## config.mk

```make
export PLATFORM = ihp-sg13g2
export DESIGN_NAME = bus_arbiter_flat
export DESIGN_NICKNAME = d
export VERILOG_FILES = /design/src/rtl/bus_arbiter_if.sv /design/src/rtl/bus_arbiter.sv /design/src/flat_wrapper.sv
export SDC_FILE = /design/constraint.sdc
export NUM_CORES = 1
export LEC_CHECK = 0
export ABC_AREA = 1
export ABC_CLOCK_PERIOD_IN_PS = 2400
export BUFFER_PORTS_ARGS = -buffer_cell sg13g2_buf_2
export CAP_MARGIN = 20
export CELL_PAD_IN_SITES_DETAIL_PLACEMENT = 0
export CELL_PAD_IN_SITES_GLOBAL_PLACEMENT = 1
export CORE_AREA = 22 22 85 88
export DETAILED_ROUTE_END_ITERATION = 8
export DIE_AREA = 0 0 107 110
export HOLD_SLACK_MARGIN = 0.1
export PLACE_DENSITY_LB_ADDON = 0.1
export SYNTH_ARGS = -nofsm -noshare
export SYNTH_HDL_FRONTEND = slang
export SYNTH_SLANG_ARGS = --single-unit
```

## constraint.sdc

```tcl
create_clock -name CLK -period 2.4 [get_ports CLK]
set_input_delay 0.48 -clock CLK [delete_from_list [all_inputs] [get_ports CLK]]
set_output_delay 0.48 -clock CLK [all_outputs]
set_load 0.01 [all_outputs]
```

## src/rtl/bus_arbiter_if.sv

```systemverilog
// Shared-bus request/grant bundle between the two requesters and the arbiter.
interface bus_arbiter_if;
    logic [1:0] REQ;
    logic [1:0] GNT;
    logic       BUSY;
    logic       PREEMPT;
    logic       OWNER;

    modport master (output REQ, input GNT, BUSY, PREEMPT, OWNER);
    modport slave  (input REQ, output GNT, BUSY, PREEMPT, OWNER);
endinterface

```

## src/rtl/bus_arbiter.sv

```systemverilog
// Two-requester round-robin bus arbiter with a hold limit and idle turnaround
// between owners. All outputs are registered.
module bus_arbiter #(
    parameter int unsigned MAX_HOLD   = 4,
    parameter int unsigned TURNAROUND = 1
) (
    input  logic          CLK,
    input  logic          RST,
    bus_arbiter_if.slave  bus
);
    localparam int unsigned HOLD_W = ($clog2(MAX_HOLD + 1) > 1) ? $clog2(MAX_HOLD + 1) : 1;
    localparam int unsigned TURN_W = ($clog2(TURNAROUND + 1) > 1) ? $clog2(TURNAROUND + 1) : 1;

    typedef enum logic [1:0] {IDLE, GRANT0, GRANT1, TURN} state_e;

    state_e            state_q,   state_d;
    logic [HOLD_W-1:0] hold_q,    hold_d;
    logic [TURN_W-1:0] turn_q,    turn_d;
    logic              prio_q,    prio_d;
    logic [1:0]        gnt_q,     gnt_d;
    logic              busy_q,    busy_d;
    logic              preempt_q, preempt_d;
    logic              owner_q,   owner_d;

    logic cur;
    logic release_req;
    logic decide;
    logic arb_idx;
    logic hold_sat;

    // Next-state, counters and registered outputs.
    always_comb begin
        state_d     = state_q;
        hold_d      = hold_q;
        turn_d      = turn_q;
        prio_d      = prio_q;
        gnt_d       = gnt_q;
        owner_d     = owner_q;
        preempt_d   = 1'b0;
        release_req = 1'b0;
        decide      = 1'b0;
        cur         = (state_q == GRANT1);
        hold_sat    = (hold_q == HOLD_W'(MAX_HOLD));
        arb_idx     = (bus.REQ == 2'b11) ? prio_q : bus.REQ[1];

        case (state_q)
            IDLE: decide = 1'b1;
            GRANT0, GRANT1: begin
                if (!bus.REQ[cur]) begin
                    release_req = 1'b1;
                end else if ((MAX_HOLD != 0) && hold_sat && bus.REQ[~cur]) begin
                    release_req = 1'b1;
                    preempt_d   = 1'b1;
                end else if ((MAX_HOLD != 0) && !hold_sat) begin
                    hold_d = hold_q + HOLD_W'(1);
                end
            end
            TURN: begin
                if (turn_q == TURN_W'(TURNAROUND)) begin
                    decide = 1'b1;
                end else begin
                    turn_d = turn_q + TURN_W'(1);
                end
            end
            default: state_d = IDLE;
        endcase

        // A release either opens a turnaround gap or hands over immediately.
        if (release_req) begin
            if (TURNAROUND > 0) begin
                state_d = TURN;
                turn_d  = TURN_W'(1);
                gnt_d   = 2'b00;
            end else begin
                decide = 1'b1;
            end
        end

        if (decide) begin
            if (|bus.REQ) begin
                state_d = arb_idx ? GRANT1 : GRANT0;
                gnt_d   = arb_idx ? 2'b10 : 2'b01;
                hold_d  = HOLD_W'(1);
                owner_d = arb_idx;
                prio_d  = ~arb_idx;
            end else begin
                state_d = IDLE;
                gnt_d   = 2'b00;
            end
        end

        busy_d = |gnt_d;
    end

    always_ff @(posedge CLK or posedge RST) begin
        if (RST) begin
            state_q   <= IDLE;
            hold_q    <= '0;
            turn_q    <= '0;
            prio_q    <= 1'b0;
            gnt_q     <= 2'b00;
            busy_q    <= 1'b0;
            preempt_q <= 1'b0;
            owner_q   <= 1'b0;
        end else begin
            state_q   <= state_d;
            hold_q    <= hold_d;
            turn_q    <= turn_d;
            prio_q    <= prio_d;
            gnt_q     <= gnt_d;
            busy_q    <= busy_d;
            preempt_q <= preempt_d;
            owner_q   <= owner_d;
        end
    end

    assign bus.GNT     = gnt_q;
    assign bus.BUSY    = busy_q;
    assign bus.PREEMPT = preempt_q;
    assign bus.OWNER   = owner_q;
endmodule

```

## src/flat_wrapper.sv

```systemverilog
// flat-port wrapper written by rule: the top's interface ports become plain ports
module bus_arbiter_flat 
#(
    parameter int unsigned MAX_HOLD   = 4,
    parameter int unsigned TURNAROUND = 1
)
  (CLK, RST, bus_REQ, bus_GNT, bus_BUSY, bus_PREEMPT, bus_OWNER);
  bus_arbiter_if bus_i ();
  input  logic CLK;
  input  logic RST;
  input wire logic [$bits(bus_i.REQ)-1:0] bus_REQ;
  output wire logic [$bits(bus_i.GNT)-1:0] bus_GNT;
  output wire logic [$bits(bus_i.BUSY)-1:0] bus_BUSY;
  output wire logic [$bits(bus_i.PREEMPT)-1:0] bus_PREEMPT;
  output wire logic [$bits(bus_i.OWNER)-1:0] bus_OWNER;
  assign bus_i.REQ = bus_REQ;
  assign bus_GNT = bus_i.GNT;
  assign bus_BUSY = bus_i.BUSY;
  assign bus_PREEMPT = bus_i.PREEMPT;
  assign bus_OWNER = bus_i.OWNER;
  bus_arbiter #(.MAX_HOLD(MAX_HOLD), .TURNAROUND(TURNAROUND)) u_core (.CLK(CLK), .RST(RST), .bus(bus_i));
endmodule
```

==> metrics.txt, run 1 <==
Port-buffer cells=8; Starting Density=25.6%; DP Cell Count=77; most common cell after layout, fill and taps aside=inv_1; DR pass1 iterations=2; Final Hold Vio Count=0; CP Capture Type=flip-flop; number of synthesized register bits=12; Synth Warn #=1; RR Endpoint=u_core.bus.BUSY$_DFF_PP0_; core area=0.00404 sq mm; # Post-CTS Setup Buffers=0; Cell variety after synth=14; Final Skew=0.449 ps; # DRC=0; clk buf depth=2; Max-Cap Viols=0; GRT Residual Overflow=0; status=finished, final reports clean; HPWL after DPL=about 1400 microns; Worst Path Required=roughly 2500 ps; Yosys top cell by area=dfrbpq_1; Die W=~110 microns; Die Height=110 microns; Fmax=917 MHz; WP buf/inv=1; synthesized area per cell=15.2 sq um; post-route core utilization=28.3%; most frequent cells in the layout=inv_1 (15), dfrbpq_1 (12), buf_2 (11), nand2_1 (10); CP max stage delay=160 ps; Final Wtd Congestion=0.474; post-route cell area=about 0.0011 sq mm; Final Max Tran Viols=0; Pwr Total=approximately 0.72 mW; Die Area=0.0118 sq mm; Num CTS Buffers=3; worst r2r path cells=6; Mapped Cells=a little under 70; share of layout cells above drive strength 1=16.3%; Clock transition at path regs=70 ps; final setup fails=0; Pwr per Cell Area=633 mW/mm^2; max_slew headroom=90.7%; Hold WC Path Type=flip-flop to flip-flop; Period minus WS final=1090 ps; Max VDD drop=2370 uV; Cell Chain, Critical Path=buf_2 -> nand3_1 -> a21oi_1 -> nand2_1 -> nor2b_1 -> nand2_1 -> nand2_1 -> nor2_1; remaining antenna violation count=0; DRT Wirelength=1700 microns; CTS tree=built; cell mode on critical path=nand2_1; Tot GR Track Use=2.31%; CTS Sinks=12; largest fanout on the critical path=3; Hold-fix buffers, CTS=0; DR vias=419; hold path start=u_core.hold_q[1]$_DFF_PP0_; CP arrival=1150 ps; Worst setup SP type=primary input; critical path's top delay family=simple AND/OR/NAND/NOR gates; sink of the worst hold path=u_core.hold_q[1]$_DFF_PP0_; max-fanout violation count=0; net count after synthesis=72; top cell type's share of synthesized area=56.7%; CTS root buf=buf_2; DR iter-0 viols=6; largest cells by area after synthesis=dfrbpq_1 (57%), inv_1 (7.9%), nand2_1 (7.0%), a21oi_1 (4.4%), nand3_1 (4.4%); Crit Path Category=primary input to flip-flop; # nets final=86; Final period util=45.4%; vias in the first global route=461; placed cell area=between 0.001 and 0.0015 sq mm; Synth Cell Area=slightly above 0.001 sq mm; final non-filler cell total=80; ANT cells=0; n_taps=0; initial antenna violation count=0; RSZ-0062 raised after global routing=false; Site Rows=17; Layout area overhead=10.3%; Seq/Total Area, Yosys=56.7%; post-CTS sizing=0; # H-tree levels=1; first-pass GRT wire length=2740 microns; drt wl/cell=~21 microns; FF-to-FF Start=u_core.state_q[1]$_DFFE_PP0P_; Skew-Pair Late Insertion Delay=160 ps; vias per inst=5.24; setup TNS=0 ps; Hold Crit Depth=2; # IOs=9; Leak=183 nW; Worst path slowest cell=a21oi_1; Slew @ Worst Pin=234 ps; pin count of the biggest net entering global routing=9; reg2reg setup slack=1330 ps
-- power breakdown --
part | internal [mW] | switching, mW | total, mW
sequential | 0.382 | 0.0341 | 0.416
combinational | 0.0969 | 0.146 | 0.243
clock | 0.0250 | 0.0392 | 0.0644
-- layout make-up --
type                            count  area, sq um
Fill cell                         289         2900
Sequential cell                    12          588
Multi-Input combinational cell     41          367
Inverter                           15         81.6
Clock buffer                        3         27.2
Timing Repair Buffer                9         79.8
-- registers in the layout (all words and copies together) (netlist names) --
register and count:
u_core.state_q 2, u_core.turn_q 1, u_core.hold_q 3, u_core.prio_q 1
u_core.bus.OWNER 1, u_core.bus.BUSY 1, u_core.bus.PREEMPT 1, u_core.bus.GNT 2
-- tightest hold or removal path, cell delays in order, from the launching register on --
cell      delay (ps)
dfrbpq_1         200
a21oi_1           50
nor3_1            40
-- routing by layer --
metal / GRT usage (%) / share of wire [%] / wire [microns] / vias up
Metal5: 0 / 0 / 0 / -
Metal1: - / - / - / 243
Metal2: 5.35 / 53 / 907 / 174
Metal4: 0 / 0.12 / 2 / 0
Metal3: 4.01 / 46 / 786 / 2
-- per-stage QoR --
step / hold WS [ps] / worst slack (ps)
final: 310 / 1310
after global routing: 329 / 1190
after CTS: 312 / 1310
after detailed placement: 293 / 1110
after global placement: 295 / 1130
after floorplan: 273 / 1300
-- synth_stat cells (all sizes together) --
master and count:
nor2b 4, dfrbpq 12, nor3 2, nand2 10, inv 15, xnor2 1
nand3 5, nor2 5, a21oi 6, o21ai 5, xor2 1, nand2b 2
-- cells by family (layout without fill, tap and decap cells) --
family	after synthesis	after routing	share of synthesized area, %
xor gates and xnor gates	2	2	2.80
buffers and inverters	15	27	7.88
AOI/OAI and AO/OA	11	11	10.2
and+or+nand+nor	28	28	22.4
DFF	12	12	56.7
-- how the worst max path moves through the flow --
stage | depth (start not counted) | startpoint | end
after floorplan | 7 | bus_REQ[1] | u_core.hold_q[2]$_DFF_PP0_
after global placement | 8 | bus_REQ[1] | u_core.hold_q[2]$_DFF_PP0_
after detailed placement | 8 | bus_REQ[1] | u_core.hold_q[2]$_DFF_PP0_
after CTS | 6 | u_core.state_q[1]$_DFFE_PP0P_ | u_core.bus.BUSY$_DFF_PP0_
after global routing | 6 | u_core.state_q[1]$_DFFE_PP0P_ | u_core.bus.BUSY$_DFF_PP0_
final | 8 | bus_REQ[1] | u_core.hold_q[2]$_DFF_PP0_
No activity file was read; power rests on OpenSTA's default activity.
==> run 2, diff against run 1 <==
- ABC_AREA: 1 -> 0
- ABC_CLOCK_PERIOD_IN_PS: 2400 -> 900
- clock period: 2.4 -> 0.9 ns (I/O delays scaled with it)
==> metrics.txt, run 2 <==
top cell type's share of synthesized area=42.6% (-14 points); Yosys top cell by area=dfrbpq_1; Die Height=110 microns (unchanged); initial antenna violation count=0 (unchanged); largest cells by area after synthesis=dfrbpq_1 (43%), a21oi_1 (7.9%), o21ai_1 (5.3%), a21o_1 (4.6%), nand3_1 (4.6%); prevailing post-synth register cell=dfrbpq_1; first-pass GRT wire length=4440 microns (+62%); final setup fails=0 (unchanged); Hold Slack=211 ps (-98.5 ps); most common cell after layout, fill and taps aside=buf_1; Clk pwr share=8.0% (-0.9 points); net count after synthesis=97 (+35%); max_slew headroom=92.4% (+1.7 points); Mapped Cells=93 (+37%); # H-tree levels=1 (unchanged); Worst setup SP type=flip-flop; Clock transition at path regs=70 ps (about the same); remaining antenna violation count=0 (unchanged); Tot GR Track Use=3.42% (+1.1 points); FF-to-FF Start=u_core.state_q[0]$_DFFE_PP0P_; pin count of the biggest net entering global routing=9 (unchanged); critical path's top delay family=simple AND/OR/NAND/NOR gates; # IOs=9 (unchanged); Pwr per Cell Area=1380 mW/mm^2 (+120%); DRT Wirelength=2680 microns (+58%); share of layout cells above drive strength 1=17.9% (+1.6 points); Cell Chain, Critical Path=nand3b_1 -> a21oi_2 -> nand2_1 -> mux2_1; max-fanout violation count=0 (unchanged); Port-buffer cells=8 (unchanged); Final Hold Vio Count=0 (unchanged); core area=0.00404 sq mm (unchanged); P_int=1.51 mW (+200%); # nets final=129 (+50%); max reg flops=3 (unchanged); ANT cells=0 (unchanged); Seq/Total Area, Yosys=42.6% (-14 points); P_sw=0.721 mW (+230%); clk buf depth=2 (unchanged); DP Cell Count=118 (+53%); Period minus WS final=approximately 840 ps; Net Sw Frac=32.2% (+1.9 points); Num CTS Buffers=3 (unchanged); final non-filler cell total=123 (+54%); number of synthesized register bits=12 (unchanged); n_taps=0 (unchanged); drt wl/cell=21.8 microns (+2.6%); Site Rows=17 (unchanged); Simple-Gate Fraction of Synth Area=26.8% (+4.4 points); Final Skew=0.372 ps (-0.0764 ps); Hold-fix buffers, CTS=0 (unchanged); Worst Path Required=960 ps (-1500 ps); status=finished, final reports clean; Pwr Total=2.24 mW (+210%); Crit Path Category=flip-flop to flip-flop; Max-Cap Viols=0 (unchanged); DR pass1 iterations=4 (+2); CP Capture Type=flip-flop; Synth Warn #=1 (unchanged); synthesized area per cell=14.8 sq um (-2.7%); vias in the first global route=735 (+59%); HPWL after DPL=2130 microns (+57%); Worst path slowest cell=dfrbpq_2; DR iter-0 viols=30 (+24); DR vias=762 (+82%); Fmax=1190 MHz; RSZ-0062 raised after global routing=true; mux cell area share after synthesis=1.32% (+1.3 points); Gate power share=41.9% (+8.3 points); # DRC=0 (unchanged); Slew @ Worst Pin=191 ps (-43.3 ps); CP arrival=900 ps (-250 ps); Leak=156 nW (-15%); Synth top cells by count=a21oi_1 (12), dfrbpq_1 (12), inv_1 (9); GRT Residual Overflow=0 (unchanged); Hold WC Path Type=primary input to flip-flop; Final period util=93.7%; CTS root buf=buf_2; CP Launch Point=u_core.state_q[0]$_DFFE_PP0P_; WP buf/inv=0 (-1); Synth Cell Area=0.00138 sq mm (+33%); power share of the sequential group=50.1% (-7.4 points); Die Area=0.0118 sq mm (unchanged); Final Wtd Congestion=0.471 (-0.63%); CP max stage delay=230 ps (+70 ps); Cell variety after synth=24 (+10); CTS Sinks=12 (unchanged); xor and xnor fraction of the mapped netlist area=2.11% (-0.70 points); largest family of logic cells by synthesized area=simple AND/OR/NAND/NOR gates; CTS tree=built; most frequent cells in the layout=buf_1 (19), buf_2 (13), a21oi_1 (10), dfrbpq_1 (10), inv_1 (9); Final Max Tran Viols=0 (unchanged); Largest Register=u_core.hold_q; setup TNS=0 ps (unchanged); vias per inst=6.20 (+18%); Die W=107 microns (unchanged); Starting Density=34.1% (+8.5 points); largest fanout on the critical path=8 (+5); compound-gate portion of the synthesized area=19.6% (+9.4 points); hold path start=bus_REQ[1]; Layout area overhead=17.8%; Skew-Pair Late Insertion Delay=170 ps (about the same); Max VDD drop=7690 uV (+220%)
==> run 2: cell count changes in the layout (fill, tap and decap cells not counted), sizes merged, moves of 3 or more <==
| cell | delta |
|---|---|
| buf | +21 |
| a21oi | +6 |
| inv | -6 |
| a21o | +5 |
| nand2 | -4 |
| nand4 | +4 |
| nand3b | +3 |
| nor4 | +3 |
| o21ai | +3 |
==> run 2: power groups by stage <==
stage | Sequential [mW] | Clock, mW | Combinational, mW
3_5_place_dp | 1.12 | 0 | 0.869
2_1_floorplan | 1.11 | 0 | 0.584
5_1_grt | 1.14 | 0.200 | 1.05
4_1_cts | 1.11 | 0.182 | 0.881
6_report | 1.12 | 0.180 | 0.936
3_3_place_gp | 1.12 | 0 | 0.878
==> run 2: repair_timing <==
action | in CTS | in global routing
endpoints found under the setup margin | 3 | 7
pin swaps | 0 | 5
setup buffers | 0 | 2
resized for setup | 2 | 7
==> run 2: final cells by class <==
type	count	area [sq um]
clock buffer	3	27.2
multi-input combinational	69	704
sequential	12	591
fill	273	2420
inverter	9	49.0
timing repair buffer	30	252
==> run 2: final timing paths <==
check,slack [ps],depth (start not counted),end
setup / recovery,60,4,u_core.hold_q[2]$_DFF_PP0_
hold / removal,210,2,u_core.bus.PREEMPT$_DFF_PP0_
setup reg to reg,60,4,u_core.hold_q[2]$_DFF_PP0_
hold reg to reg,310,2,u_core.bus.OWNER$_DFFE_PP0P_
max in group asynchronous,450,3,u_core.hold_q[1]$_DFF_PP0_
min in group asynchronous,410,3,u_core.state_q[0]$_DFFE_PP0P_
==> run 2: cells by family (layout without fill, tap and decap cells) <==
kind of cell / Yosys count / count (layout)
compound gates: 27 / 27
buf+inv: 12 / 42
simple gates: 39 / 39
xor+xnor: 2 / 2
flops: 12 / 12
mux: 1 / 1
==> run 2: worst register-to-register path, delay by kind of cell, from the launching register on <==
| kind | cells | stage delay (ps) |
|---|---|---|
| AOI/OAI and AO/OA | 1 | 120 |
| muxes | 1 | 140 |
| and+or+nand+nor | 2 | 240 |
| DFF | 1 | 230 |
==> run 2: per-layer routing <==
metal   share of wire (%)  wire length, microns  up-vias  global-route usage, %
Metal1                  -                     -      399                      -
Metal2                 50                  1330      337                   8.58
Metal3                 46                  1230       26                   5.45
Metal4                4.5                   121        0                      0
Metal5                  0                     0        -                      0
==> run 2: per-stage QoR <==
step	utilization [%]	setup slack (ps)	area, sq um
2_1_floorplan	-	65.4	1380
6_report	40.2	56.4	1620
3_3_place_gp	38.2	-52.9	1540
4_1_cts	39.0	3.35	1570
3_5_place_dp	38.2	-15.6	1540
5_1_grt	40.2	-17.4	1620
==> run 3, diff against run 2 <==
- ABC_AREA: 0 -> 1
==> metrics.txt, run 3 (synthesis gave the netlist of run 1 again) <==
status=complete, but fails checks; failing checks=negative setup slack; max-fanout violation count=0 (unchanged); # H-tree levels=1 (unchanged); Die Height=110 microns (unchanged); remaining antenna violation count=0 (unchanged); final non-filler cell total=105 (-15%); Layout area overhead=33.3%; Slew @ Worst Pin=155 ps (-35.8 ps); Hold WC Path Type=primary input to async pin; CP max stage delay=240 ps (about the same); final setup fails=7 (+7); Net Sw Frac=30.7% (-1.5 points); Die Area=0.0118 sq mm (unchanged); post-route core utilization=34.2% (-6.0 points); Worst path slowest cell=dfrbpq_2; Die W=107 microns (unchanged); Metal4 Usage GRT=0% (unchanged); power share of the sequential group=47.6% (-2.5 points); vias per inst=4.93 (-20%); Fmax=1040 MHz (-12%); # IOs=9 (unchanged); most frequent cells in the layout=buf_1 (20), buf_2 (16), inv_1 (13), dfrbpq_1 (10), nand2_1 (6); Starting Density=25.6% (-8.5 points); placed cell area=0.00123 sq mm (-20%); DR iter-0 viols=10 (-67%); HPWL after DPL=1500 microns (-30%); Cell Chain, Critical Path=xnor2_1 -> o21ai_1 -> buf_2 -> a21oi_2 -> nand2b_2 -> buf_1 -> a21oi_1; initial antenna violation count=0 (unchanged); CTS Sinks=12 (unchanged); Largest Register=u_core.hold_q; Max-Cap Viols=0 (unchanged); # nets final=111 (-14%); Pwr Total=2.32 mW (+4.0%); Tot GR Track Use=2.61% (-0.81 points); Skew-Pair Late Insertion Delay=170 ps (about the same); GRT Residual Overflow=0 (unchanged); drt wl/cell=18.7 microns (-14%); Site Rows=17 (unchanged); P_sw=0.713 mW (-1.0%); clk buf depth=2 (unchanged); DR vias=518 (-32%); Max VDD drop=8460 uV (+10%); pin count of the biggest net entering global routing=9 (unchanged); n_taps=0 (unchanged); DR pass1 iterations=3 (-1); Clock transition at path regs=70 ps (about the same); Crit Path Category=flip-flop to flip-flop; Final Skew=2.49 ps (+2.11 ps); vias in the first global route=562 (-24%); Leak=171 nW (+9.8%); Pwr per Cell Area=1680 mW/mm^2 (+22%); Gate power share=44.8% (+2.9 points); largest fanout on the critical path=7 (-1); Final Wtd Congestion=0.474 (+0.68%); first-pass GRT wire length=3270 microns (-26%); max reg flops=3 (unchanged); most common cell after layout, fill and taps aside=buf_1; busiest grt layer=Metal2; share of layout cells above drive strength 1=27.6% (+9.7 points); Period minus WS final=964 ps (+120 ps); max_slew headroom=93.8% (+1.4 points); CP arrival=1020 ps (+120 ps); Port-buffer cells=8 (unchanged); Final Hold Vio Count=0 (unchanged); Worst Path Required=960 ps (about the same); DRT Wirelength=1960 microns (-27%); CP Capture Type=flip-flop; RSZ-0062 raised after global routing=true; ANT cells=0 (unchanged); core area=0.00404 sq mm (unchanged); Final Max Tran Viols=0 (unchanged); CTS root buf=buf_2; Clk pwr share=7.6% (-0.4 points); grt Metal3 use=4.59% (-0.86 points); DP Cell Count=93 (-21%); Metal2 usage=6.00% (-2.6 points); Worst setup SP type=flip-flop; P_int=1.61 mW (+6.3%); Final WS setup=-63.9 ps (-120 ps); post-route cell area=0.00138 sq mm (-15%); CTS tree=built; Num CTS Buffers=3 (unchanged); Final period util=107% (+13 points); Hold Slack=292 ps (+80.9 ps); # DRC=0 (unchanged); Hold-fix buffers, CTS=0 (unchanged)
## run 3: changes by cell type in the layout (fill, tap and decap cells not counted), sizes merged, moves of 2 or more
cell    delta
a21o       -5
a21oi      -6
or2        -2
buf        +4
nand4      -4
nor4       -3
nand3      -2
inv        +6
nor3       +2
o21ai      -3
nand2      +4
nand3b     -3
## run 3: timing repair
action / CTS / global route
cloned: 0 / 0
endpoints found under the hold margin: 0 / 0
resized for setup: 4 / 11
pin swaps: 2 / 6
setup buffers: 6 / 3
setup endpoints to repair: 10 / 10
## run 3: final timing paths
kind	start	to	slack (ps)	cells after the start
setup / recovery	u_core.state_q[1]$_DFFE_PP0P_	u_core.state_q[0]$_DFFE_PP0P_	-60	7
min in group CLK	u_core.prio_q$_DFFE_PP0P_	u_core.prio_q$_DFFE_PP0P_	310	2
hold / removal	RST	u_core.bus.BUSY$_DFF_PP0_	290	2
hold reg to reg	u_core.prio_q$_DFFE_PP0P_	u_core.prio_q$_DFFE_PP0P_	310	2
setup reg to reg	u_core.state_q[1]$_DFFE_PP0P_	u_core.state_q[0]$_DFFE_PP0P_	-60	7
max in group asynchronous	RST	u_core.turn_q$_DFFE_PP0P_	390	3
## run 3: area by class of cell
type / count / area [sq um]
sequential: 12 / 591
multi-input combinational: 41 / 390
fill: 280 / 2660
clock buffer: 3 / 27.2
timing repair buffer: 34 / 287
inverter: 15 / 85.3
## run 3: worst max-delay path: cells and delay by family, from the launching register on
kind	cells	cell delay [ps]
xor gates and xnor gates	1	110
and+or+nand+nor	1	80
AOI/OAI and AO/OA	3	250
buffers and inverters	2	180
DFF	1	240
## run 3: power by group through the flow
stage / combinational [mW] / sequential [mW] / clock [mW]
after global placement: 0.832 / 1.11 / 0
after global routing: 1.19 / 1.12 / 0.208
final: 1.04 / 1.11 / 0.177
after detailed placement: 0.818 / 1.11 / 0
after floorplan: 0.457 / 1.12 / 0
after CTS: 0.918 / 1.11 / 0.185
## run 3: per-stage QoR
step                      setup WS (ps)  TNS (ps)
final                             -63.9      -257
after detailed placement           -165     -1010
after global routing               -136     -1060
after floorplan                    16.5         0
after global placement             -138      -863
after CTS                         -46.9      -201
## run 3: per-layer routing
| layer | part of all wire, % | wire length [microns] |
|---|---|---|
| Metal5 | 0 | 0 |
| Metal3 | 44 | 855 |
| Metal2 | 56 | 1110 |
| Metal4 | 0 | 0 |
